$ cat config.mk
export PLATFORM = asap7
export DESIGN_NAME = rom_display_ctrl
export DESIGN_NICKNAME = d
export VERILOG_FILES = /design/src/rtl/rom_disp_pkg.sv /design/src/rtl/bcd_serial_conv.sv /design/src/rtl/rom_display_ctrl.sv
export SDC_FILE = /design/constraint.sdc
export NUM_CORES = 1
export LEC_CHECK = 0
export BUFFER_PORTS_ARGS = -buffer_cell BUFx4_ASAP7_75t_R
export CELL_PAD_IN_SITES_DETAIL_PLACEMENT = 0
export CELL_PAD_IN_SITES_GLOBAL_PLACEMENT = 1
export CORE_MARGIN = 1
export CORE_UTILIZATION = 40
export CORNER = WC
export CTS_CLUSTER_DIAMETER = 25
export DETAILED_ROUTE_END_ITERATION = 8
export PLACE_DENSITY = 0.73
export SLEW_MARGIN = 20
export SYNTH_ARGS = -nofsm -noshare
export SYNTH_HDL_FRONTEND = slang
export SYNTH_HIERARCHICAL = 1
export SYNTH_MINIMUM_KEEP_SIZE = 0
export SYNTH_SLANG_ARGS = --single-unit
$ cat constraint.sdc
# times in ps, capacitances in fF
create_clock -name CLOCK_50 -period 700 [get_ports CLOCK_50]
set_input_delay 35 -clock CLOCK_50 [delete_from_list [all_inputs] [get_ports CLOCK_50]]
set_output_delay 35 -clock CLOCK_50 [all_outputs]
set_load 0.5 [all_outputs]
$ cat src/rtl/rom_disp_pkg.sv
// Shared types and defaults for the ROM display sequencer.
package rom_disp_pkg;
  localparam int DEF_W       = 10;
  localparam int DEF_DIGITS  = 4;
  localparam int DEF_ROM_LAT = 2;

  typedef enum logic [2:0] {
    S_IDLE,
    S_FETCH,
    S_CONV_A,
    S_CONV_D,
    S_UPDATE
  } state_t;
endpackage

$ cat src/rtl/bcd_serial_conv.sv
// Serial shift-add-3 binary-to-BCD converter, one bit per cycle.
// A start cycle performs the first step directly from 'bin' with a cleared
// digit register, so W steps complete in W clock edges with no load cycle.
// 'done' is high during the cycle whose closing edge performs the final step.
module bcd_serial_conv #(
  parameter int W      = 10,
  parameter int DIGITS = 4
) (
  input  logic                  CLOCK_50,
  input  logic                  RESET_N,
  input  logic                  start,
  input  logic [W-1:0]          bin,
  output logic [4*DIGITS-1:0]   bcd,
  output logic                  done
);
  localparam int CW = $clog2(W + 1);

  logic [W-1:0]        sh;
  logic [CW-1:0]       cnt;
  logic [4*DIGITS-1:0] adj_src;
  logic [4*DIGITS-1:0] adj;
  logic                msb;

  // Add-3 correction on every digit >= 5, taken from a cleared register on start.
  always_comb begin
    adj_src = start ? '0 : bcd;
    msb     = start ? bin[W-1] : sh[W-1];
    adj     = adj_src;
    for (int d = 0; d < DIGITS; d++)
      if (adj_src[4*d +: 4] >= 4'd5) adj[4*d +: 4] = adj_src[4*d +: 4] + 4'd3;
  end

  assign done = start ? (W == 1) : (cnt == CW'(1));

  // Shift the corrected digits left, pulling in the operand MSB.
  always_ff @(posedge CLOCK_50) begin
    if (!RESET_N) begin
      bcd <= '0;
      sh  <= '0;
      cnt <= '0;
    end else if (start) begin
      bcd <= {adj[4*DIGITS-2:0], msb};
      sh  <= bin << 1;
      cnt <= CW'(W - 1);
    end else if (cnt != '0) begin
      bcd <= {adj[4*DIGITS-2:0], msb};
      sh  <= sh << 1;
      cnt <= cnt - CW'(1);
    end
  end
endmodule

$ cat src/rtl/rom_display_ctrl.sv
// Sequencer: switch sync -> ROM fetch -> shared serial BCD conversion of the
// address and then the data -> atomic update of both display pairs.
import rom_disp_pkg::*;

module rom_display_ctrl #(
  parameter int W       = DEF_W,
  parameter int DIGITS  = DEF_DIGITS,
  parameter int ROM_LAT = DEF_ROM_LAT
) (
  input  logic                CLOCK_50,
  input  logic                RESET_N,
  input  logic [W-1:0]        SW,
  input  logic [W-1:0]        ROM_Q,
  output logic [W-1:0]        ROM_ADDR,
  output logic [4*DIGITS-1:0] BCD_ADDR,
  output logic [4*DIGITS-1:0] BCD_DATA,
  output logic                BUSY,
  output logic                DONE
);
  localparam int LW = (ROM_LAT > 1) ? $clog2(ROM_LAT) : 1;

  state_t              state;
  logic [W-1:0]        sw_m, sw_s;
  logic                primed;
  logic [LW-1:0]       lat_cnt;
  logic [W-1:0]        data_r;
  logic [4*DIGITS-1:0] addr_bcd_r;
  logic                first;
  logic [W-1:0]        conv_bin;
  logic [4*DIGITS-1:0] conv_bcd;
  logic                conv_done;

  // Two-flop synchronizer for the asynchronous switch bank.
  always_ff @(posedge CLOCK_50) begin
    if (!RESET_N) begin
      sw_m <= '0;
      sw_s <= '0;
    end else begin
      sw_m <= SW;
      sw_s <= sw_m;
    end
  end

  // The operand is only consumed on the start cycle of each conversion.
  assign conv_bin = (state == S_CONV_A) ? ROM_ADDR : data_r;

  bcd_serial_conv #(.W(W), .DIGITS(DIGITS)) u_conv (
    .CLOCK_50 (CLOCK_50),
    .RESET_N  (RESET_N),
    .start    (first),
    .bin      (conv_bin),
    .bcd      (conv_bcd),
    .done     (conv_done)
  );

  // Main FSM. The converter's own digit register holds the data result until
  // UPDATE, so the data BCD goes straight from it to BCD_DATA.
  always_ff @(posedge CLOCK_50) begin
    if (!RESET_N) begin
      state      <= S_IDLE;
      ROM_ADDR   <= '0;
      BCD_ADDR   <= '0;
      BCD_DATA   <= '0;
      BUSY       <= 1'b0;
      DONE       <= 1'b0;
      primed     <= 1'b0;
      lat_cnt    <= '0;
      data_r     <= '0;
      addr_bcd_r <= '0;
      first      <= 1'b0;
    end else begin
      DONE  <= 1'b0;
      first <= 1'b0;
      case (state)
        S_IDLE: begin
          if (!primed || sw_s != ROM_ADDR) begin
            ROM_ADDR <= sw_s;
            BUSY     <= 1'b1;
            lat_cnt  <= '0;
            state    <= S_FETCH;
          end
        end
        S_FETCH: begin
          if (lat_cnt == LW'(ROM_LAT - 1)) begin
            data_r <= ROM_Q;
            first  <= 1'b1;
            state  <= S_CONV_A;
          end else begin
            lat_cnt <= lat_cnt + LW'(1);
          end
        end
        S_CONV_A: begin
          if (conv_done) begin
            first <= 1'b1;
            state <= S_CONV_D;
          end
        end
        S_CONV_D: begin
          // Address result is still intact during the data start cycle.
          if (first) addr_bcd_r <= conv_bcd;
          if (conv_done) state <= S_UPDATE;
        end
        S_UPDATE: begin
          BCD_ADDR <= addr_bcd_r;
          BCD_DATA <= conv_bcd;
          DONE     <= 1'b1;
          primed   <= 1'b1;
          BUSY     <= 1'b0;
          state    <= S_IDLE;
        end
        default: state <= S_IDLE;
      endcase
    end
  end
endmodule

==> results of run 1 <==
## logic make-up after synthesis
group / count (synthesis)
xor+xnor: 9
compound gates: 162
buf+inv: 204
simple gates: 163
flops: 125
## state kept, by name (all words and copies together), names as in the netlist
| register | cells |
|---|---|
| ROM_ADDR | 10 |
| u_conv/cnt | 4 |
| primed | 1 |
| sw_m | 10 |
| BCD_ADDR | 16 |
| sw_s | 10 |
| state | 3 |
| BCD_DATA | 16 |
| u_conv/bcd | 16 |
| lat_cnt | 1 |
| data_r | 10 |
| first | 1 |
| addr_bcd_r | 16 |
| DONE | 1 |
| u_conv/sh | 9 |
| BUSY | 1 |
## per-stage QoR
step	worst slack [ps]	util, %
2_1_floorplan	296	-
3_3_place_gp	237	40.4
3_5_place_dp	227	40.4
4_1_cts	224	44.1
5_1_grt	201	44.4
6_report	216	44.4
## layer usage
layer  GRT usage (%)  vias to the layer above  part of all wire [%]
M1                 -                     2163                     -
M6                 0                        0                     0
M5              1.86                        0                   1.8
M3              13.7                      215                    51
M2              14.3                     2856                    41
M4              2.49                       33                   6.3
M7                 0                        -                     0
## layout make-up
type	instances	area, sq um	share of cell area [%]
clock inverters	3	0.219	0.231
inverters	84	3.75	3.95
well taps	108	3.15	3.32
multi-input cells	334	35.7	37.7
flip-flops and latches	125	36.5	38.4
repair buffers	117	10.6	11.2
clock buffers	27	4.94	5.21
## worst paths after layout
check / startpoint / endpoint / cells past startpoint
setup / recovery: state[2] / data_r[6] / 7
hold / removal: SW[1] / sw_m[1] / 4
setup reg to reg: state[2] / data_r[6] / 7
hold reg to reg: sw_m[7] / sw_s[7] / 1
## cell usage in the layout, fill, tap and decap left out, types with 2 or more instances in the layout
cell	count
AND2x2	23
AND3x1	13
AND4x2	2
AND5x1	2
AO211x2	10
AO21x1	29
AO22x1	3
AO32x1	12
AOI21x1	4
AOI22x1	2
BUFx10	18
BUFx2	51
BUFx4	66
BUFx4f	6
DFFHQNx1	125
INVx1	79
INVx2	5
INVx3	3
NAND2x1	64
NOR2x1	24
NOR3x1	2
OA211x2	75
OA21x2	17
OA222x2	2
OAI21x1	6
OR2x2	8
OR3x1	19
OR4x1	2
XNOR2x2	7
## critical path: cells and delay by family, from the launching register on
family	cells	cell delay (ps)
DFF	1	104
and+or+nand+nor	3	131
AOI/OAI and AO/OA	1	42
buffers and inverters	3	181
## power breakdown
part	internal (mW)	leakage [nW]	total, mW	switching (mW)
Sequential	0.197	324	0.213	0.0157
Combinational	0.0805	897	0.167	0.0861
Clock	0.113	102	0.176	0.0633
Total	0.390	1320	0.556	0.165
==> impl_metrics.csv, run 1 <==
group,metric,value,unit
outcome,outcome,"finished, final reports clean",
yosys,syn_area_per_cell,0.130,sq um
detailed_routing,first_iter_violations,96,
detailed_routing,wl_m2,611,um
clock_network,cts.sinks,125,
global_route,grt_pass1_wl,2400,um
flow_run,max_cap_violations,0,
timing,whs,7.32,ps
yosys,synthTopCellsByArea,"DFFHQNx1 42%, OA211x2 10%, BUFx2 8.2%, NAND2x1 6.5%, INVx1 4.1%",
setup_path,regToRegSetupSlack,216,ps
final_layout,nets,701,
detailed_routing,wl_per_cell,1.86,um
yosys,synth_seq_cells,125,
setup_path,critPathKind,"reg2reg",
detailed_routing,vias_per_cell,6.60,
timing,fin_crit,484,ps
detailed_routing,route.detailed.drc,0,
timing,worst_slew_pin_slew,206,ps
placement,dpl.cell_count,721,
final_layout,fill_cells,1012,
final_layout,stdcell_area,94.8,sq um
setup_path,crit_fanout,20,
timing,clock-skew-final,7.55,ps
placement,gp_congestion,0.532,
clock_network,cts_hold_buf,40,
global_route,grt_pass1_vias,5017,
yosys,synth_xor_area_share,1.69,%
placement,dp_hpwl,1020,um
floorplanning,rows,54,
setup_path,critPathLaunchType,"flop",
yosys,synth_area,86.0,sq um
timing,fmaxAchievable,2.07,GHz
global_route,grt_overflow_total,0,
setup_path,path_cells,"BUFx2 > NAND2x1 > OR3x1 > BUFx4f > BUFx6f > NAND2x1 > OA211x2",
setup_path,end_kind,"flop",
yosys,synthAdderAreaFrac,0,%
power_and_ir_drop,peakVddDrop,1890,uV
power_and_ir_drop,total_leakage_power,1320,nW
clock_network,path_clk_slew,21,ps
yosys,synthDistinctLibCells,38,
setup_path,slowest_delay,104,ps
detailed_routing,firstDrtPassIters,3,
yosys,synth_nets,685,
setup_path,crit_slowest_cell,"DFFHQNx1",
timing,finalSetupTns,0,ps
yosys,synth_simple_gate_area_share,17.3,%
power_and_ir_drop,powerDensity,5870,nW/um^2
clock_network,clockRootBuffer,"BUFx4",
final_layout,antenna_cells_inserted,0,
final_layout,instances_no_fill,798,
timing,final_max_slew_viol_count,0,
timing,finalHoldViolations,0,
yosys,ys_warn_count,33,
yosys,yosysTopAreaCell,"DFFHQNx1",
detailed_routing,drtAntennaViolNets,0,
clock_network,ctsResizeCount,0,
detailed_routing,routed_wl,1480,um
yosys,synth_common_cells,"125 x DFFHQNx1, 97 x BUFx2, 80 x INVx1, 75 x OA211x2, 64 x NAND2x1",
detailed_routing,vias,5267,
yosys,ys_async_sr_fraction,0,%
yosys,seq_area_frac_synth,42.4,%
setup_path,cp.required,798,ps
floorplanning,die_area,278,sq um
final_layout,drive_above_1_share,43.5,%
yosys,synth_most_common_cell,"DFFHQNx1",
placement,port_buffers,65,
timing,setup_violations,0,
detailed_routing,dr_wl_m3,748,um
clock_network,cts_htree_levels,4,
timing,rsz0062_at_grt,"no",
clock_network,tritoncts,"built",
floorplanning,start_util,40.3,%
clock_network,cts_inserted_buffers,17,
yosys,synthCells,663,
global_route,grt_usage,6.64,%
floorplanning,die_w,16.7,um
power_and_ir_drop,fin_total_pwr,0.556,mW
global_route,grt_max_degree,76,
hold_path,min_path_type,"in2reg",
yosys,ys.flop_type,"DFFHQNx1",
placement,dpl_cell_area,86.1,sq um
yosys,synth_compound_area_share,22.5,%
clock_network,clkLatencyLatePin,121,ps
timing,finalCritPeriodShare,69.1,%
timing,slew-limit-headroom,35.6,%
yosys,synth_top_area_share,42.4,%
detailed_routing,routed-wl-m4,94,um
setup_path,cp.arrival,582,ps
yosys,synth_comb_area_leader,"compound AO/OA/AOI/OAI gates",
final_layout,syn_to_final_growth,10.2,%
clock_network,cts_buffer_depth,2,
clock_network,cts_setup_buffers,0,
floorplanning,io_pins,66,
floorplanning,core,213,sq um
floorplanning,chipHeight,16.7,um
setup_path,cp_common_cell,"NAND2x1",
No activity file was read; power rests on OpenSTA's default activity.
==> run 2, diff against run 1 <==
Settings changed: ABC_AREA from default to 1, PLACE_DENSITY 0.73 to 0.75.
Clock period 700 ps to 420 ps, I/O delays scaled along.
==> run 2 against run 1 <==
Effect of this change: first-iteration DRC count shrank 42%; area after synthesis grew 2.0%; register-to-register slack lost 190 ps; sequential power grew 68%; die area grew 1.7%; largest power group unchanged.
==> impl_metrics.csv, run 2 <==
group,metric,value,unit
power_and_ir_drop,peakVddDrop,3000,uV
final_layout,mostFrequentLayoutCells,"125 x DFFHQNx1, 94 x INVx1, 66 x BUFx4, 57 x BUFx2, 56 x NOR2x1",
detailed_routing,vias_per_cell,6.15,
timing,finalSetupTns,0,ps
yosys,synth_seq_cells,125,
clock_network,cts.sinks,125,
clock_network,cts_htree_levels,4,
timing,fmaxAchievable,2.52,GHz
setup_path,crit_fanout,21,
placement,dp_hpwl,1110,um
power_and_ir_drop,power.internal,0.694,mW
detailed_routing,drtAntennaViolNets,0,
timing,finalHoldViolations,0,
clock_network,clkLatencyLatePin,124,ps
final_layout,nets,761,
yosys,synth_top_area_share,41.5,%
timing,finalCritPeriodShare,94.4,%
final_layout,final_common_cell,"DFFHQNx1",
yosys,synth_common_cells,"125 x DFFHQNx1, 95 x INVx1, 56 x NOR2x1, 44 x NAND2x1, 36 x OA21x2",
timing,slew-limit-headroom,35.9,%
placement,port_buffers,65,
global_route,grt_pass1_wl,2530,um
floorplanning,io_pins,66,
floorplanning,chipHeight,16.8,um
power_and_ir_drop,p_sw_share,30.9,%
floorplanning,rows,54,
yosys,synthCells,649,
power_and_ir_drop,powerDensity,9790,nW/um^2
hold_path,hold_path_startpoint,"ROM_Q[5]",
timing,setup_ws,23.6,ps
placement,gp_congestion,0.551,
final_layout,syn_to_final_growth,17.1,%
floorplanning,die_area,283,sq um
clock_network,tritoncts,"built",
hold_path,worstHoldEndpoint,"data_r[5]",
power_and_ir_drop,clkPwrFrac,35.4,%
clock_network,cts_buffer_depth,2,
yosys,synth_nets,671,
placement,dpl.cell_count,777,
detailed_routing,vias,5280,
detailed_routing,wl_per_cell,1.77,um
global_route,grt_pass1_vias,5334,
setup_path,end_kind,"flop",
clock_network,clockRootBuffer,"BUFx4",
global_route,grt_usage,6.98,%
final_layout,instances_no_fill,859,
yosys,ys_async_sr_fraction,0,%
timing,worst_slew_pin_slew,205,ps
power_and_ir_drop,total_leakage_power,1450,nW
power_and_ir_drop,p_seq_share,35.5,%
setup_path,cp.required,526,ps
setup_path,critPathLaunchType,"flop",
clock_network,cts_inserted_buffers,17,
power_and_ir_drop,power_switching,0.311,mW
hold_path,min_path_type,"in2reg",
hold_path,whs_path_depth,4,
setup_path,regToRegSetupSlack,24,ps
outcome,outcome,"finished, final reports clean",
detailed_routing,firstDrtPassIters,4,
setup_path,rr_startpoint,"state[1]",
yosys,seq_area_frac_synth,41.5,%
final_layout,antenna_cells_inserted,0,
floorplanning,die_w,16.8,um
global_route,grt_overflow_total,0,
yosys,ys_warn_count,33,
yosys,synthDistinctLibCells,32,
setup_path,cp.arrival,502,ps
timing,clock-skew-final,8.32,ps
setup_path,r2r_cells,8,
yosys,yosysTopAreaCell,"DFFHQNx1",
yosys,synthTopCellsByArea,"DFFHQNx1 42%, NOR2x1 5.6%, INVx1 4.7%, NAND2x1 4.4%, OA21x2 4.2%",
yosys,synth_area,87.7,sq um
global_route,grt_max_degree,37,
setup_path,r2r-end,"u_conv/sh[8]",
detailed_routing,first_iter_violations,56,
yosys,ys.flop_type,"DFFHQNx1",
timing,fin_crit,396,ps
yosys,synth_most_common_cell,"DFFHQNx1",
timing,rsz0062_at_grt,"no",
setup_path,critPathKind,"reg2reg",
power_and_ir_drop,fin_total_pwr,1.01,mW
timing,final_max_slew_viol_count,0,
placement,place_worst_setup_slack,30.5,ps
power_and_ir_drop,combPwrFrac,29.2,%
clock_network,path_clk_slew,22,ps
detailed_routing,route.detailed.drc,0,
floorplanning,core,215,sq um
timing,setup_violations,0,
detailed_routing,routed_wl,1520,um
yosys,syn_area_per_cell,0.135,sq um
floorplanning,start_util,40.8,%
final_layout,drive_above_1_share,41.5,%
flow_run,max_cap_violations,0,
==> run 2: changes by cell type in the layout (fill, tap and decap cells not counted), moves of 15 or more <==
cell,before,now
AOI21x1,4,28
INVx1,79,94
NAND2x1,64,44
NOR2x1,24,56
NOR2x2,0,19
OA211x2,75,27
OA21x2,17,36
OAI21x1,6,30
OR3x1,19,0
==> run 2: critical path, stage by stage, from the launching register on <==
cell and delay [ps]:
DFFHQNx1 101, INVx1 37, AND3x1 44, BUFx5 54, NOR2x1 26, AO21x1 37
AO21x1 35, NOR2x1 18, AOI211x1 22
==> run 2: how the worst max path moves through the flow <==
stage,slack (ps),endpoint,startpoint,cells after the start
after floorplan,37,state[2],first,8
after global placement,38,u_conv/sh[5],state[1],8
after detailed placement,31,ROM_ADDR[7],sw_s[1],9
after CTS,26,u_conv/sh[5],state[1],8
after global routing,5,u_conv/sh[8],state[1],8
final,24,u_conv/sh[8],state[1],8
==> run 2: area by class of cell <==
| type | instances | area [sq um] |
|---|---|---|
| flip-flops and latches | 125 | 36.5 |
| clock inverters | 6 | 0.627 |
| fillers | 1052 | 112 |
| repair buffers | 129 | 11.6 |
| inverters | 105 | 4.78 |
| well taps | 108 | 3.15 |
| multi-input cells | 361 | 40.4 |
| clock buffers | 25 | 5.76 |
==> run 2: repair_timing <==
action                                 CTS  global route
gates resized for setup                  0             0
setup buffers                            0             0
endpoints found under the hold margin   25             0
hold buffers                            51             0
==> run 2: layer usage <==
metal / global-route usage (%) / part of all wire (%) / wire, um / vias up
M5: 1.66 / 1.7 / 26 / 0
M7: 0 / 0 / 0 / -
M4: 2.88 / 6.5 / 99 / 35
M6: 0 / 0 / 0 / 0
M3: 14.6 / 52 / 787 / 156
M2: 14.7 / 40 / 604 / 2864
M1: - / - / - / 2225
==> run 2: per-stage QoR <==
step / instance area, sq um / hold slack, ps / utilization [%]
finish: 103 / 9.94 / 47.8
global route: 103 / 3.07 / 47.8
CTS: 103 / 6.60 / 47.8
detailed placement: 92.7 / 69.1 / 43.1
global placement: 92.7 / 68.7 / 43.1
floorplan: 87.7 / 30.6 / -
==> run 2: cell families (layout without fill, tap and decap cells) <==
family	after synthesis	in the layout	synth area share, %
buffers and inverters	163	265	12.4
AOI/OAI and AO/OA	173	173	22.6
DFF	125	125	41.5
xor gates and xnor gates	12	12	2.19
and+or+nand+nor	176	176	21.3
==> run 2: power groups by stage <==
| stage | logic [mW] | registers (mW) | clock network [mW] |
|---|---|---|---|
| after floorplan | 0.265 | 0.363 | 0 |
| after global placement | 0.285 | 0.366 | 0 |
| after detailed placement | 0.289 | 0.366 | 0 |
| after CTS | 0.297 | 0.357 | 0.360 |
| after global routing | 0.310 | 0.359 | 0.370 |
| final | 0.294 | 0.357 | 0.356 |
